--- src/rtl/shiftreg_feeder.sv ---
// Byte FIFO feeding a shift-register driver through an EN/RDY handshake.
// Sticky flags report writes rejected while full and bytes dropped when the driver never answers.
module shiftreg_feeder #(
  parameter int DEPTH_LOG2     = 3,
  parameter int TIMEOUT_CYCLES = 255
) (
  input  logic                CLK,
  input  logic                RST,
  input  logic                WR_EN,
  input  logic [7:0]          WR_DATA,
  input  logic                CLR_ERR,
  input  logic                RDY,
  output logic [7:0]          BYTE_OUT,
  output logic                EN_OUT,
  output logic                FULL,
  output logic                EMPTY,
  output logic [DEPTH_LOG2:0] COUNT,
  output logic                OVERFLOW,
  output logic                TIMEOUT_ERR
);

  // state | meaning
  // IDLE  | strobe low; start a transfer when a byte is queued and the driver is ready
  // REQ   | strobe high with the head byte; wait for the driver to drop RDY or time out
  // BUSY  | driver is shifting; wait for RDY to return
  typedef enum logic [1:0] {ST_IDLE, ST_REQ, ST_BUSY} state_t;

  localparam int                  DEPTH     = 1 << DEPTH_LOG2;
  localparam logic [DEPTH_LOG2:0] DEPTH_CNT = (DEPTH_LOG2 + 1)'(DEPTH);
  localparam logic [15:0]         TMO_LIMIT = 16'(TIMEOUT_CYCLES);

  state_t                  state_q, state_d;
  logic [7:0]              mem [DEPTH];
  logic [DEPTH_LOG2-1:0]   wr_ptr_q, wr_ptr_d;
  logic [DEPTH_LOG2-1:0]   rd_ptr_q, rd_ptr_d;
  logic [DEPTH_LOG2:0]     count_q, count_d;
  logic                    full_q, full_d;
  logic                    empty_q, empty_d;
  logic                    en_out_q, en_out_d;
  logic [7:0]              byte_out_q, byte_out_d;
  logic                    ovf_q, ovf_d;
  logic                    tmo_err_q, tmo_err_d;
  logic [15:0]             tmo_cnt_q, tmo_cnt_d;
  logic                    push, pop, ovf_set, tmo_set;

  // A write while full is rejected even when a pop frees a slot in the same cycle.
  assign push    = WR_EN & ~full_q;
  assign ovf_set = WR_EN & full_q;

  always_comb begin
    state_d    = state_q;
    en_out_d   = en_out_q;
    byte_out_d = byte_out_q;
    tmo_cnt_d  = tmo_cnt_q;
    pop        = 1'b0;
    tmo_set    = 1'b0;
    unique case (state_q)
      ST_IDLE: begin
        en_out_d = 1'b0;
        if (!empty_q && RDY) begin
          byte_out_d = mem[rd_ptr_q];
          en_out_d   = 1'b1;
          tmo_cnt_d  = '0;
          state_d    = ST_REQ;
        end
      end
      ST_REQ: begin
        if (!RDY) begin
          en_out_d = 1'b0;
          pop      = 1'b1;
          state_d  = ST_BUSY;
        end else if (tmo_cnt_q + 16'd1 >= TMO_LIMIT) begin
          en_out_d = 1'b0;
          pop      = 1'b1;
          tmo_set  = 1'b1;
          state_d  = ST_IDLE;
        end else begin
          tmo_cnt_d = tmo_cnt_q + 16'd1;
        end
      end
      ST_BUSY: begin
        en_out_d = 1'b0;
        if (RDY) state_d = ST_IDLE;
      end
      default: begin
        en_out_d = 1'b0;
        state_d  = ST_IDLE;
      end
    endcase
  end

  always_comb begin
    wr_ptr_d = push ? wr_ptr_q + DEPTH_LOG2'(1) : wr_ptr_q;
    rd_ptr_d = pop  ? rd_ptr_q + DEPTH_LOG2'(1) : rd_ptr_q;
    unique case ({push, pop})
      2'b10:   count_d = count_q + (DEPTH_LOG2 + 1)'(1);
      2'b01:   count_d = count_q - (DEPTH_LOG2 + 1)'(1);
      default: count_d = count_q;
    endcase
    full_d    = (count_d == DEPTH_CNT);
    empty_d   = (count_d == '0);
    ovf_d     = ovf_set | (ovf_q & ~CLR_ERR);
    tmo_err_d = tmo_set | (tmo_err_q & ~CLR_ERR);
  end

  always_ff @(posedge CLK or posedge RST) begin
    if (RST) begin
      state_q    <= ST_IDLE;
      wr_ptr_q   <= '0;
      rd_ptr_q   <= '0;
      count_q    <= '0;
      full_q     <= 1'b0;
      empty_q    <= 1'b1;
      en_out_q   <= 1'b0;
      byte_out_q <= 8'h00;
      ovf_q      <= 1'b0;
      tmo_err_q  <= 1'b0;
      tmo_cnt_q  <= '0;
    end else begin
      state_q    <= state_d;
      wr_ptr_q   <= wr_ptr_d;
      rd_ptr_q   <= rd_ptr_d;
      count_q    <= count_d;
      full_q     <= full_d;
      empty_q    <= empty_d;
      en_out_q   <= en_out_d;
      byte_out_q <= byte_out_d;
      ovf_q      <= ovf_d;
      tmo_err_q  <= tmo_err_d;
      tmo_cnt_q  <= tmo_cnt_d;
    end
  end

  // Storage needs no reset: EMPTY guards every read until a slot is rewritten.
  always_ff @(posedge CLK) begin
    if (push) mem[wr_ptr_q] <= WR_DATA;
  end

  assign BYTE_OUT    = byte_out_q;
  assign EN_OUT      = en_out_q;
  assign FULL        = full_q;
  assign EMPTY       = empty_q;
  assign COUNT       = count_q;
  assign OVERFLOW    = ovf_q;
  assign TIMEOUT_ERR = tmo_err_q;

endmodule

--- config.mk ---
export PLATFORM = ihp-sg13g2
export DESIGN_NAME = shiftreg_feeder
export DESIGN_NICKNAME = d
export VERILOG_FILES = /design/src/rtl/shiftreg_feeder.sv
export SDC_FILE = /design/constraint.sdc
export NUM_CORES = 1
export LEC_CHECK = 0
export BUFFER_PORTS_ARGS = -buffer_cell sg13g2_buf_2
export CORE_ASPECT_RATIO = 0.6
export CORE_MARGIN = 18
export CORE_UTILIZATION = 60
export DETAILED_ROUTE_END_ITERATION = 8
export HOLD_SLACK_MARGIN = 0.15
export PLACE_DENSITY = 0.92
export RECOVER_POWER = 50
export SLEW_MARGIN = 10
export SYNTH_ARGS = -nofsm -noshare
export SYNTH_HDL_FRONTEND = slang
export SYNTH_SLANG_ARGS = --single-unit
--- constraint.sdc ---
create_clock -name CLK -period 2.1 [get_ports CLK]
set_clock_uncertainty 0.05 [all_clocks]
set_input_delay 0 -clock CLK [delete_from_list [all_inputs] [get_ports CLK]]
set_output_delay 0 -clock CLK [all_outputs]
set_load 0.05 [all_outputs]
--- ihp-sg13g2_excerpts/config.mk ---
# Excerpt of ihp-sg13g2/config.mk
# A value set with ?= is a default, which the design's own settings replace.
export DONT_USE_CELLS += \
sg13g2_lgcp_1 \
sg13g2_sighold \
sg13g2_slgcp_1 \
sg13g2_dfrbp_2
export IO_PLACER_V ?= Metal2
export IO_PLACER_H ?= Metal3
export MIN_ROUTING_LAYER    ?= Metal2
export MAX_ROUTING_LAYER    ?= Metal5
--- ihp-sg13g2_excerpts/tech.lef ---
# Excerpt of ihp-sg13g2/lef/sg13g2_tech.lef
LAYER Metal1
  TYPE ROUTING ;
  DIRECTION HORIZONTAL ;
  PITCH 0.42 ;
  WIDTH 0.16 ;
END Metal1
LAYER Metal2
  TYPE ROUTING ;
  DIRECTION VERTICAL ;
  PITCH 0.48 ;
  WIDTH 0.20 ;
END Metal2
LAYER Metal3
  TYPE ROUTING ;
  DIRECTION HORIZONTAL ;
  PITCH 0.42 ;
  WIDTH 0.20 ;
END Metal3
LAYER Metal4
  TYPE ROUTING ;
  DIRECTION VERTICAL ;
  PITCH 0.48 ;
  WIDTH 0.20 ;
END Metal4
LAYER Metal5
  TYPE ROUTING ;
  DIRECTION HORIZONTAL ;
  PITCH 0.42 ;
  WIDTH 0.20 ;
END Metal5
# Excerpt of ihp-sg13g2/lef/sg13g2_stdcell.lef
SITE CoreSite
  CLASS CORE ;
  SIZE 0.48 BY 3.78 ;
END CoreSite
--- ihp-sg13g2_excerpts/setRC.tcl ---
# Excerpt of ihp-sg13g2/setRC.tcl
# Resistance in kohm and capacitance in pF, per um of wire. Final timing uses extracted values instead.
set_layer_rc -layer Metal2 -resistance 2.53519E-03 -capacitance 1.69121E-04
set_layer_rc -layer Metal3 -resistance 1.54329E-03 -capacitance 1.82832E-04
set_layer_rc -layer Metal4 -resistance 6.31424E-04 -capacitance 1.66454E-04
set_layer_rc -layer Metal5 -resistance 6.84051E-04 -capacitance 8.57431E-05
set_wire_rc -signal -resistance 2.07259E-03 -capacitance 1.73072E-04
set_wire_rc -clock -resistance 2.48603E-03 -capacitance 1.44812E-04
--- ihp-sg13g2_excerpts/cells.lib ---
/* An excerpt, not the whole library; the values are those that the flow read. It holds, for a
   selection of cell families, the type with the most total area after synthesis of the first run.
   Some cells of the worst setup path after synthesis of the first run are included. Some of that
   path's arcs have their delay table, with only the index points near the path's slews and loads.
   Of an arc's conditions, only those that set its delay on the path are kept. Further tables are
   examples, with their first few index points only. Other cells, attributes and tables are omitted.
   */
/* ihp-sg13g2/lib/sg13g2_stdcell_typ_1p20V_25C.lib */
library (sg13g2_stdcell_typ_1p20V_25C) {
  delay_model : table_lookup;
  capacitive_load_unit (1,pf);
  leakage_power_unit : "1pW";
  time_unit : "1ns";
  voltage_unit : "1V";
  input_threshold_pct_fall : 50;
  input_threshold_pct_rise : 50;
  nom_temperature : 25;
  nom_voltage : 1.2;
  output_threshold_pct_fall : 50;
  output_threshold_pct_rise : 50;
  slew_lower_threshold_pct_fall : 20;
  slew_lower_threshold_pct_rise : 20;
  slew_upper_threshold_pct_fall : 80;
  slew_upper_threshold_pct_rise : 80;
  operating_conditions (sg13g2_stdcell_typ_1p20V_25C) {
    process : 1;
    temperature : 25;
    voltage : 1.2;
  }
  lu_table_template (TIMING_DELAY_7x7ds1) {
    variable_1 : input_net_transition;
    variable_2 : total_output_net_capacitance;
  }
  power_lut_template (passive_POWER_7x1ds1) {
    variable_1 : input_transition_time;
  }
  cell (sg13g2_buf_1) {
    area : 7.2576;
    cell_leakage_power : 110.317;
    pin (X) {
      direction : "output";
      function : "A";
    }
    pin (A) {
      direction : "input";
      capacitance : 0.00226339;
      rise_capacitance : 0.00229273;
      fall_capacitance : 0.00223405;
    }
  }
  cell (sg13g2_buf_8) {
    area : 23.5872;
    pin (X) {
      direction : "output";
      function : "A";
      timing () {
        related_pin : "A";
        timing_sense : positive_unate;
        timing_type : combinational;
        cell_rise (TIMING_DELAY_7x7ds1) {
          index_1 ("0.0186, 0.0966, 0.174");
          index_2 ("0.001, 0.1872, 0.312");
          values ( \
            "0.0558704, 0.128711, 0.172578", \
            "0.0936785, 0.167695, 0.211413", \
            "0.118276, 0.194256, 0.23788" \
          );
        }
      }
    }
    pin (A) {
      direction : "input";
      capacitance : 0.00856578;
      rise_capacitance : 0.00870885;
      fall_capacitance : 0.00842272;
    }
  }
  cell (sg13g2_dfrbpq_1) {
    area : 48.9888;
    cell_leakage_power : 510.516;
    pin (Q) {
      direction : "output";
      function : "IQ";
      timing () {
        related_pin : "CLK";
        timing_sense : non_unate;
        timing_type : rising_edge;
        cell_rise (TIMING_DELAY_7x7ds1) {
          index_1 ("0.0186, 0.0966");
          index_2 ("0.001, 0.0234, 0.039");
          values ( \
            "0.156312, 0.221556, 0.264872", \
            "0.193883, 0.259702, 0.303134" \
          );
        }
      }
    }
    pin (CLK) {
      direction : "input";
      capacitance : 0.00276968;
      rise_capacitance : 0.00296935;
      fall_capacitance : 0.00253673;
      internal_power () {
        rise_power (passive_POWER_7x1ds1) {
          index_1 ("0.0186, 0.0966");
          values ( \
            "0.0110468, 0.0106605" \
          );
        }
      }
    }
    pin (D) {
      direction : "input";
      capacitance : 0.00141962;
      rise_capacitance : 0.00140953;
      fall_capacitance : 0.00142972;
    }
    pin (RESET_B) {
      direction : "input";
      capacitance : 0.00508666;
      rise_capacitance : 0.00509659;
      fall_capacitance : 0.00507838;
    }
    ff (IQ,IQN) {
      clear : "RESET_B'";
      clocked_on : "CLK";
      next_state : "D";
    }
  }
  cell (sg13g2_mux2_1) {
    area : 18.144;
    cell_leakage_power : 246.339;
    pin (X) {
      direction : "output";
      function : "(!S*A0)+(S*A1)";
    }
    pin (A0) {
      direction : "input";
      capacitance : 0.00278055;
      rise_capacitance : 0.00282301;
      fall_capacitance : 0.00273808;
    }
    pin (A1) {
      direction : "input";
      capacitance : 0.00288461;
      rise_capacitance : 0.0029269;
      fall_capacitance : 0.00284232;
    }
    pin (S) {
      direction : "input";
      capacitance : 0.00505031;
      rise_capacitance : 0.00509659;
      fall_capacitance : 0.00500403;
    }
  }
  cell (sg13g2_mux2_2) {
    area : 19.9584;
    pin (X) {
      direction : "output";
      function : "(!S*A0)+(S*A1)";
      timing () {
        related_pin : "S";
        timing_sense : negative_unate;
        timing_type : combinational;
        when : "(A0 * !A1)";
        cell_fall (TIMING_DELAY_7x7ds1) {
          index_1 ("0.0186, 0.0966, 0.174, 0.3294");
          index_2 ("0.001, 0.0468");
          values ( \
            "0.15996, 0.238554", \
            "0.193317, 0.272163", \
            "0.214624, 0.293276", \
            "0.245266, 0.323874" \
          );
        }
      }
    }
    pin (A0) {
      direction : "input";
      capacitance : 0.00277208;
      rise_capacitance : 0.00281155;
      fall_capacitance : 0.0027326;
    }
    pin (A1) {
      direction : "input";
      capacitance : 0.00287527;
      rise_capacitance : 0.00291488;
      fall_capacitance : 0.00283566;
    }
    pin (S) {
      direction : "input";
      capacitance : 0.00504218;
      rise_capacitance : 0.0050886;
      fall_capacitance : 0.00499575;
    }
  }
  cell (sg13g2_o21ai_1) {
    area : 9.072;
    pin (Y) {
      direction : "output";
      function : "!((A1+A2)*B1)";
      timing () {
        related_pin : "A1";
        timing_sense : negative_unate;
        timing_type : combinational;
        cell_rise (TIMING_DELAY_7x7ds1) {
          index_1 ("0.0186, 0.0966");
          index_2 ("0.001, 0.0234, 0.039");
          values ( \
            "0.0668415, 0.223627, 0.330984", \
            "0.0953483, 0.256032, 0.363672" \
          );
        }
      }
    }
    pin (A1) {
      direction : "input";
      capacitance : 0.00337155;
      rise_capacitance : 0.00346418;
      fall_capacitance : 0.00327892;
    }
    pin (A2) {
      direction : "input";
      capacitance : 0.0033406;
      rise_capacitance : 0.00352754;
      fall_capacitance : 0.00315366;
    }
    pin (B1) {
      direction : "input";
      capacitance : 0.00320963;
      rise_capacitance : 0.00329962;
      fall_capacitance : 0.00311964;
    }
  }
  cell (sg13g2_xnor2_1) {
    area : 14.5152;
    pin (Y) {
      direction : "output";
      function : "!(A^B)";
      timing () {
        related_pin : "B";
        timing_sense : positive_unate;
        timing_type : combinational;
        when : "A";
        cell_fall (TIMING_DELAY_7x7ds1) {
          index_1 ("0.0186, 0.0966");
          index_2 ("0.001, 0.0234");
          values ( \
            "0.0719399, 0.16319", \
            "0.103958, 0.197621" \
          );
        }
      }
    }
    pin (A) {
      direction : "input";
      capacitance : 0.00562179;
      rise_capacitance : 0.00565498;
      fall_capacitance : 0.0055886;
    }
    pin (B) {
      direction : "input";
      capacitance : 0.00508831;
      rise_capacitance : 0.00510961;
      fall_capacitance : 0.00506701;
    }
  }
}
Cells and area after synthesis of the first run, for the excerpt's cell types
instances and area
  cell type         count  area of all instances (um^2)
  dfrbpq_1          105    5143.8
  mux2_1            69     1251.9
  buf_1             28     203.2
  xnor2_1           10     145.2
  o21ai_1           12     108.9
  buf_8             1      23.6
  mux2_2            1      20.0
  other types (27)  169    1992.2
  all cells         395    8888.7

Slew, load and delay along the worst setup path after synthesis of the first run
No wires, ideal clock.

launch
  path kind = register -> register
  launch clock arrival = 0.0000 ns

arcs
  cell type  timing arc  edges         input transition (ns)  load capacitance (pF)  arc delay (ns)  output arrival (ns)
  dfrbpq_1   CLK to Q    rise to rise  0.0000                 0.0087                 0.1698          0.1698
  buf_8      A to X      rise to rise  0.0467                 0.0228                 0.0781          0.2479
  nand3_1    A to Y      rise to fall  0.0262                 0.0147                 0.1307          0.3786
  nor4_2     A to Y      fall to rise  0.1461                 0.0051                 0.1721          0.5506
  mux2_2     S to X      rise to fall  0.1108                 0.0167                 0.2243          0.7749
  o21ai_1    A1 to Y     fall to rise  0.0576                 0.0039                 0.1014          0.8763
  buf_4      A to X      rise to rise  0.0776                 0.0431                 0.1371          1.0134
  mux2_1     S to X      rise to fall  0.0607                 0.0051                 0.1686          1.1820
  xnor2_1    B to Y      fall to fall  0.0421                 0.0014                 0.0833          1.2653

end of the path
  data arrival time = 1.2653 ns
  required time = 1.9189 ns
  slack = 0.6536 ns

==> impl_metrics.toml, run 1 <==
[grt]
antenna_found_initial = 0
overflow = 0
track_usage = 0.0832
grt_max_degree = 17
grt_pass1_wl_um = 23900
grt_pass1_vias = 3503

[synth]
ys_top_cells_by_count = "105 x dfrbpq_1, 69 x mux2_1, 28 x buf_1, 19 x a21oi_1, 17 x nor2_1"
synth.ff_latch_count = 105
synth-simple-area-share = 0.109
yosysMostFrequentCell = "dfrbpq_1"
synth_seq_area_share = 0.579
ys_types = 34
synth_area_leader_cell = "dfrbpq_1"
ys.flop_type = "dfrbpq_1"
muxShareOfSynthArea = 0.212
synth_area_leaders = "dfrbpq_1 58%, mux2_1 14%, mux4_1 6.9%, buf_1 2.3%, a21oi_1 1.9%"
synth_xor_area_frac = 0.0180
synth_area_mm2 = 0.00889
yosys.area.top_type_share = 0.579
synth_compound_area_frac = 0.0402
ys_warn_count = 1
synth_comb_area_leader = "multiplexers"
synthCells = 395
syn_area_per_cell_um2 = 22.5

[worst_setup_path]
cp_max_fo = 8
r2r_start = "tmo_cnt_q[2]"
start_kind = "flip-flop"
r2r-end = "EMPTY"
setup.worst_path.end_class = "flip-flop"
critPathKind = "flip-flop to flip-flop"
cp.required_ns = 2.20
rr_worst_depth = 7
cp.arrival_ns = 1.84
r2r_slack_ns = 0.37

[power_and_ir_drop]
clkPwrFrac = 0.213
p_sw_frac = 0.240
powerDensity_mw_per_mm2 = 766
p_leak_uw = 0.314
p_comb_frac = 0.256
p_switching_uw = 1940
internal_power_uw = 6110
ir_drop_uv = 9180
seq_power_share = 0.531

[detailed_routing]
wl_um = 14900
wl_per_cell_um = 28.7
drc = 0
ant_nets = 0
drt_iter0_markers = 253
vias_per_cell = 6.31
vias = 3266
dr.pass1.iters = 4

[floorplanning]
die_area_mm2 = 0.0252
taps = 0
row_count = 24
dieWidth_um = 193
die_h_um = 130
core_mm2 = 0.0142
initial_core_util = 0.626
ios = 30

[cts]
clk_latency_ns = 0.29
cts_tree = "done"
htreeDepth = 4
clock-sinks = 105
ctsResizeCount = 0
cts_root_buf = "buf_8"
cts_made_buffers = 17
clk_path_buf_depth = 2
path_clk_slew_ns = 0.03

[layout]
multiInputGateArea_mm2 = 0.00336
fin_util = 0.740
drive_gt1_frac = 0.0637
diodes = 0
num-nets-final = 526
nFillCells = 542
area_delta_synth_final_pct = 18.1
seq_area_mm2 = 0.00514

[placed_design]
place_congestion = 0.465
dp_hpwl_um = 10900
io_buffers = 29

[sta]
hold_viol = 0
finalCritPeriodShare = 0.824
tightest_slew_ns = 0.545
slew_violations = 0
drv_fanout = 1
rsz0062_at_grt = "false"
final.min_clock_period_ns = 1.73
max-slew-margin-rel = 0.783
finalSetupViolations = 0
fmaxAchievable_mhz = 578
fin_tns_setup_ns = 0

[min_path]
hold_class = "flip-flop to flip-flop"
worstHoldPathCells = 1
min_from = "tmo_cnt_q[14]"
min_to = "tmo_cnt_q[14]"

[status]
violations = "fanout limit"
status = "finished with violations"

[job]
drv_cap = 0
cell families (layout without fill, tap and decap cells):
family,Yosys count,count (layout)
buffers and inverters,50,110
flip-flops,105,105
XOR/XNOR,11,11
AO/OA/AOI/OAI,37,37
other,1,64
AND/OR/NAND/NOR,105,105
multiplexers,86,86
registers in the layout, summed over array words and instances (netlist names):
signal       flops
wr_ptr_q         3
tmo_cnt_q       16
COUNT            4
TIMEOUT_ERR      1
rd_ptr_q         3
EMPTY            1
mem             64
OVERFLOW         1
BYTE_OUT         8
EN_OUT           1
state_q          2
FULL             1
per-layer routing:
layer | GRT usage | up-vias | routed length [um]
Metal1 | - | 1660 | -
Metal3 | 0.136 | 86 | 6530
Metal2 | 0.203 | 1520 | 7950
Metal5 | 0 | - | 0
Metal4 | 0 | 0 | 400
worst max path at each step:
stage                            start  slack (ns)  cells after the start        to
after floorplan           tmo_cnt_q[2]        0.65                      8  COUNT[3]
after global placement    tmo_cnt_q[2]        0.49                      7     EMPTY
after detailed placement  tmo_cnt_q[2]        0.40                      7     EMPTY
after CTS                 tmo_cnt_q[2]        0.35                      7     EMPTY
after global routing      tmo_cnt_q[2]        0.23                      7     EMPTY
final                     tmo_cnt_q[2]        0.37                      7     EMPTY
critical path, stage by stage, from the launching register on:
cell and delay (ns):
dfrbpq_1 0.25, nand3_1 0.20, nor4_2 0.19, mux2_2 0.24, o21ai_1 0.11, buf_1 0.22, xnor2_1 0.18, a221oi_1 0.15
timing repair:
action / CTS / global route
hold buffers: 14 / 0
setup buffers: 0 / 0
setup endpoints to repair: 0 / 0
hold endpoints to repair: 84 / 0
through the flow:
step	cells	worst slack [ns]	hold slack (ns)	cell area, um^2	total power [uW]
after global routing	518	0.235	0.250	10500	8390
after CTS	518	0.350	0.233	10500	8100
after floorplan	458	0.654	0.00272	9350	5810
after global placement	480	0.491	0.0842	9530	6220
final	518	0.369	0.237	10500	8050
after detailed placement	480	0.401	0.0876	9530	6340
layout make-up:
cell class / count / share of cell area
multi-input cells: 239 / 0.320
repair buffers: 70 / 0.0625
tie cells: 64 / 0.0442
flip-flops and latches: 105 / 0.490
clock buffers: 17 / 0.0714
inverters: 16 / 0.00847
clock inverters: 7 / 0.00363
layout by cell type, fill, tap and decap left out, types with 2 or more instances in the layout:
cell type / instances
or2_1: 3
buf_16: 16
nand3b_1: 2
mux2_1: 69
dfrbpq_1: 105
xnor2_1: 10
inv_1: 22
nor2_1: 17
o21ai_1: 12
nor2b_1: 15
buf_1: 44
mux4_1: 16
nor4_1: 9
and2_1: 11
tiehi: 64
nand2b_1: 8
nand4_1: 6
nand2_1: 16
a21o_1: 4
nand3_1: 3
a21oi_1: 19
buf_2: 12
dlygate4sd3_1: 14
nor3_1: 10
power groups by stage:
stage          logic [uW]  registers, uW  clock network, uW
2_1_floorplan        1500           4320                  0
3_3_place_gp         1970           4240                  0
3_5_place_dp         2040           4300                  0
4_1_cts              2090           4270               1740
5_1_grt              2230           4340               1820
6_report             2060           4270               1710
No activity file was read; power rests on OpenSTA's default activity.
==> inputs of run 2 (changes only) <==
clock period = 1.65 ns   (was 2.1 ns; I/O delays follow)
==> run 2 against run 1 <==
Against the previous run:
- sequential power is 28% higher
- die area stayed put
- highest routed layer unchanged
- flip-flop and latch count stayed put
- the flow still finishes with violations (fanout limit)
- power is 28% higher
- global-route usage is 0.22 points higher
- combinational power is 28% higher
- critical path type unchanged
- non-clock buffer count is 6 higher
- worst hold slack worse by 0.0023 ns
- maximum frequency is 9.2% higher
- via count is 1.7% higher
- largest cell class unchanged
- sequential share of layout area is 0.31 points lower
==> impl_metrics.toml, run 2 (synthesis gave the netlist of run 1 again) <==
[layout]
diodes = 0
final_cell_mix = "103 x dfrbpq_1, 69 x mux2_1, 64 x tiehi, 44 x buf_1, 22 x inv_1"
stdcell_count = 524
seq_area_mm2 = 0.00515
stdcell_area_mm2 = 0.0106
layout_commonest_cell = "dfrbpq_1"
largest_register_ffs = 64
num-nets-final = 532
area_delta_synth_final_pct = 19.0
drive_gt1_frac = 0.0802
top_register = "mem"
nFillCells = 535
multiInputGateArea_mm2 = 0.00337

[floorplanning]
row_count = 24
die_h_um = 130
dieWidth_um = 193
core_mm2 = 0.0142
taps = 0
initial_core_util = 0.626
ios = 30
die_area_mm2 = 0.0252

[min_path]
min_from = "tmo_cnt_q[13]"
hold_class = "flip-flop to flip-flop"

[detailed_routing]
drt_iter0_markers = 258
wl_um = 15500
ant_nets = 0
drc = 0
wl_per_cell_um = 29.5
vias = 3323
vias_per_cell = 6.34
dr.pass1.iters = 4

[power_and_ir_drop]
p_leak_uw = 0.312
internal_power_uw = 7800
ir_drop_uv = 8840
clkPwrFrac = 0.214
p_sw_frac = 0.241
p_comb_frac = 0.256
p_switching_uw = 2480
seq_power_share = 0.530
powerDensity_mw_per_mm2 = 972

[placed_design]
place_congestion = 0.466
placedCellCount = 484
dpl_worst_slack_ns = 0.0293
io_buffers = 29
dp_hpwl_um = 10800
dpl-instance-area_mm2 = 0.00956

[cts]
clk_latency_ns = 0.30
path_clk_slew_ns = 0.03
clock-sinks = 105
cts_root_buf = "buf_8"
cts_made_buffers = 17
clk_path_buf_depth = 2
cts_tree = "done"
htreeDepth = 4

[worst_setup_path]
r2r_start = "tmo_cnt_q[1]"
setup.worst_path.end = "tmo_cnt_q[11]"
r2r-end = "tmo_cnt_q[11]"
rr_worst_depth = 7
start_kind = "flip-flop"
cp.required_ns = 1.78
cp_max_fo = 7
cp.arrival_ns = 1.72
crit_start = "tmo_cnt_q[1]"
critPathKind = "flip-flop to flip-flop"
setup.worst_path.end_class = "flip-flop"
r2r_slack_ns = 0.06

[sta]
fin_tns_setup_ns = 0
slew_violations = 0
max-slew-margin-rel = 0.863
fmaxAchievable_mhz = 631
finalWorstSetupSlack_ns = 0.0650
drv_fanout = 1
final.min_clock_period_ns = 1.59
hold_viol = 0
finalSetupViolations = 0
finalCritPeriodShare = 0.961
tightest_slew_ns = 0.344

[status]
status = "finished with violations"
violations = "fanout limit"

[grt]
grt_pass1_vias = 3473
overflow = 0
grt-busiest-layer = "Metal2"
track_usage = 0.0855
grt_pass1_wl_um = 24200
antenna_found_initial = 0
grt_max_degree = 17
grt_use_metal3 = 0.137
grt.metal4_usage = 0.000174
metal2_usage = 0.212

[job]
drv_cap = 0
[run 2: critical path, cell delays in order (launching register included)]
cell	delay [ns]
dfrbpq_1	0.24
nand4_1	0.23
o21ai_1	0.20
and2_1	0.21
nor2_1	0.08
o21ai_1	0.18
buf_2	0.17
and2_1	0.11
[run 2: layout make-up]
class	count	share of cell area
sequential	105	0.487
multi-input combinational	239	0.319
clock inverter	7	0.00360
tie	64	0.0439
timing repair buffer	76	0.0678
clock buffer	17	0.0709
inverter	16	0.00841
[run 2: power groups by stage]
| stage | Combinational [uW] | Sequential, uW | Clock (uW) |
|---|---|---|---|
| final | 2630 | 5450 | 2200 |
| after floorplan | 1910 | 5490 | 0 |
| after global routing | 2830 | 5530 | 2310 |
| after CTS | 2640 | 5430 | 2220 |
| after global placement | 2500 | 5400 | 0 |
| after detailed placement | 2590 | 5460 | 0 |
[run 2: worst min-delay path by stage]
| stage | to | slack (ns) | cells after the start |
|---|---|---|---|
| after floorplan | state_q[1] | 0.003 | 1 |
| after global placement | state_q[1] | 0.08 | 2 |
| after detailed placement | state_q[1] | 0.08 | 2 |
| after CTS | TIMEOUT_ERR | 0.24 | 5 |
| after global routing | TIMEOUT_ERR | 0.25 | 5 |
| final | tmo_cnt_q[13] | 0.24 | 1 |
[run 2: routing by layer]
layer / wire (um) / vias up / part of all wire
Metal5: 0 / - / 0
Metal4: 554 / 0 / 0.036
Metal3: 6740 / 115 / 0.44
Metal2: 8180 / 1542 / 0.53
Metal1: - / 1666 / -
[run 2: stage by stage]
stage / hold WS [ns] / total power [uW] / util
finish: 0.235 / 10300 / 0.745
global route: 0.248 / 10700 / 0.745
CTS: 0.236 / 10300 / 0.745
detailed placement: 0.0785 / 8050 / 0.674
global placement: 0.0826 / 7900 / 0.674
floorplan: 0.00272 / 7400 / -
[run 2: repair_timing]
| item | CTS | global route |
|---|---|---|
| hold endpoints to repair | 88 | 0 |
| setup buffers | 0 | 2 |
| gates resized for setup | 1 | 5 |
| setup endpoints to repair | 2 | 19 |
| cloned | 0 | 0 |
| hold buffers | 14 | 0 |
| pin swaps | 0 | 4 |
==> inputs of run 3 (changes only) <==
clock period = 1.5 ns   (was 1.65 ns; I/O delays follow)
==> run 3 against run 2 <==
Against the previous run:
- the flow finishes with violations (fanout limit, setup timing)
- sequential power up 9.2%
- sequential share of layout area shrank 0.55 points
- global-route usage rose by 0.16 points
- power increased by 10%
- critical path depth rose by 3
- largest cell class unchanged
- routed wire length rose by 5.3%
==> impl_metrics.toml, run 3 (synthesis gave the netlist of run 1 again) <==
[status]
status = "finished with violations"
violations = "fanout limit, setup timing"

[detailed_routing]
wl_um = 16300
ant_nets = 0
vias = 3422
vias_per_cell = 6.34
dr.pass1.iters = 4
drt_iter0_markers = 203
wl_per_cell_um = 30.1
drc = 0

[sta]
finalSetupViolations = 4
max-slew-margin-rel = 0.838
fmaxAchievable_mhz = 657
rsz0062_at_grt = "true"
hold_viol = 0
finalWorstSetupSlack_ns = -0.0225
tightest_slew_ns = 0.406
slew_violations = 0
finalCritPeriodShare = 1.02
drv_fanout = 1
final.min_clock_period_ns = 1.52

[power_and_ir_drop]
ir_drop_uv = 12000
finalPower_uw = 11400
p_leak_uw = 0.303
powerDensity_mw_per_mm2 = 1060

[min_path]
hold_class = "primary input to flip-flop"
min_from = "RDY"
worstHoldPathCells = 3
min_to = "state_q[1]"

[floorplanning]
row_count = 24
taps = 0
die_area_mm2 = 0.0252
dieWidth_um = 193
die_h_um = 130
ios = 30
core_mm2 = 0.0142
initial_core_util = 0.626

[layout]
largest_register_ffs = 64
num-nets-final = 548
stdcell_area_mm2 = 0.0107
drive_gt1_frac = 0.107
top_register = "mem"
fin_util = 0.755
diodes = 0
nFillCells = 538
area_delta_synth_final_pct = 20.6
layout_commonest_cell = "dfrbpq_1"
final_cell_mix = "97 x dfrbpq_1, 69 x mux2_1, 64 x tiehi, 55 x buf_1"

[grt]
track_usage = 0.0870
grt_pass1_wl_um = 24800
grt_pass1_vias = 3524
antenna_found_initial = 0
overflow = 0
grt_max_degree = 17

[cts]
htreeDepth = 4
cts_tree = "done"
clock-sinks = 105
clk_latency_ns = 0.30
cts_root_buf = "buf_8"
path_clk_slew_ns = 0.03
cts_made_buffers = 17
clk_path_buf_depth = 2

[worst_setup_path]
rr_worst_depth = 10
r2r_slack_ns = -0.02
cp_max_fo = 4
setup.worst_path.end_class = "flip-flop"
cpPeakStageDelay_ns = 0.19
cp.required_ns = 1.62
r2r_start = "tmo_cnt_q[4]"
start_kind = "flip-flop"
critPathKind = "flip-flop to flip-flop"
crit_chain = "nand3_1 -> buf_2 -> o21ai_1 -> and2_2 -> nor2_2 -> o21ai_1 -> buf_2 -> buf_1 -> inv_2 -> a21oi_1"
cp.arrival_ns = 1.64
crit_slowest_cell = "dfrbpq_2"
r2r-end = "tmo_cnt_q[7]"

[placed_design]
place_congestion = 0.469
dp_hpwl_um = 10600
dpl-instance-area_mm2 = 0.00963
dpl_worst_slack_ns = -0.0276
io_buffers = 29

[job]
drv_cap = 0
[run 3: metrics by stage]
step	hold WS [ns]	instances	setup TNS (ns)
finish	0.183	540	-0.0414
global route	0.172	540	-0.957
CTS	0.159	531	0
detailed placement	0.0866	489	-0.0748
global placement	0.0830	489	0
floorplan	0.00272	458	0
[run 3: final cells by class]
class,instances,area [um^2],share of cell area
Clock buffer,17,749,0.0699
Clock inverter,7,38.1,0.00355
Inverter,16,88.9,0.00829
Multi-Input combinational cell,239,3370,0.315
Sequential cell,105,5160,0.481
Tie cell,64,464,0.0433
Timing Repair Buffer,92,847,0.0790
[run 3: worst max-delay path by stage]
stage                      start           end  depth (start not counted)
floorplan           tmo_cnt_q[2]      COUNT[3]                          8
global placement    tmo_cnt_q[4]         EMPTY                          7
detailed placement  tmo_cnt_q[4]          FULL                          7
CTS                 tmo_cnt_q[7]          FULL                          7
global route        tmo_cnt_q[6]          FULL                          8
finish              tmo_cnt_q[4]  tmo_cnt_q[7]                         10
[run 3: per-layer routing]
| metal | wire (um) | vias up | global-route usage |
|---|---|---|---|
| Metal4 | 905 | 0 | 0 |
| Metal5 | 0 | - | 0 |
| Metal1 | - | 1702 | - |
| Metal2 | 8430 | 1600 | 0.218 |
| Metal3 | 6950 | 120 | 0.137 |
[run 3: critical path, delay by kind of cell, from the launching register on]
kind            cells  cell delay [ns]
compound gates      3             0.35
buf+inv             4             0.43
flops               1             0.19
simple gates        3             0.40
[run 3: repair_timing]
action / in CTS / in global routing
hold endpoints to repair: 86 / 0
setup endpoints to repair: 17 / 27
pin swaps: 7 / 12
setup buffers: 6 / 9
hold buffers: 12 / 0
resized for setup: 6 / 8
[run 3: where the power goes]
group / internal [uW] / switching [uW]
Combinational: 1570 / 1400
Clock: 1610 / 815
Sequential: 5420 / 528
Total: 8610 / 2740
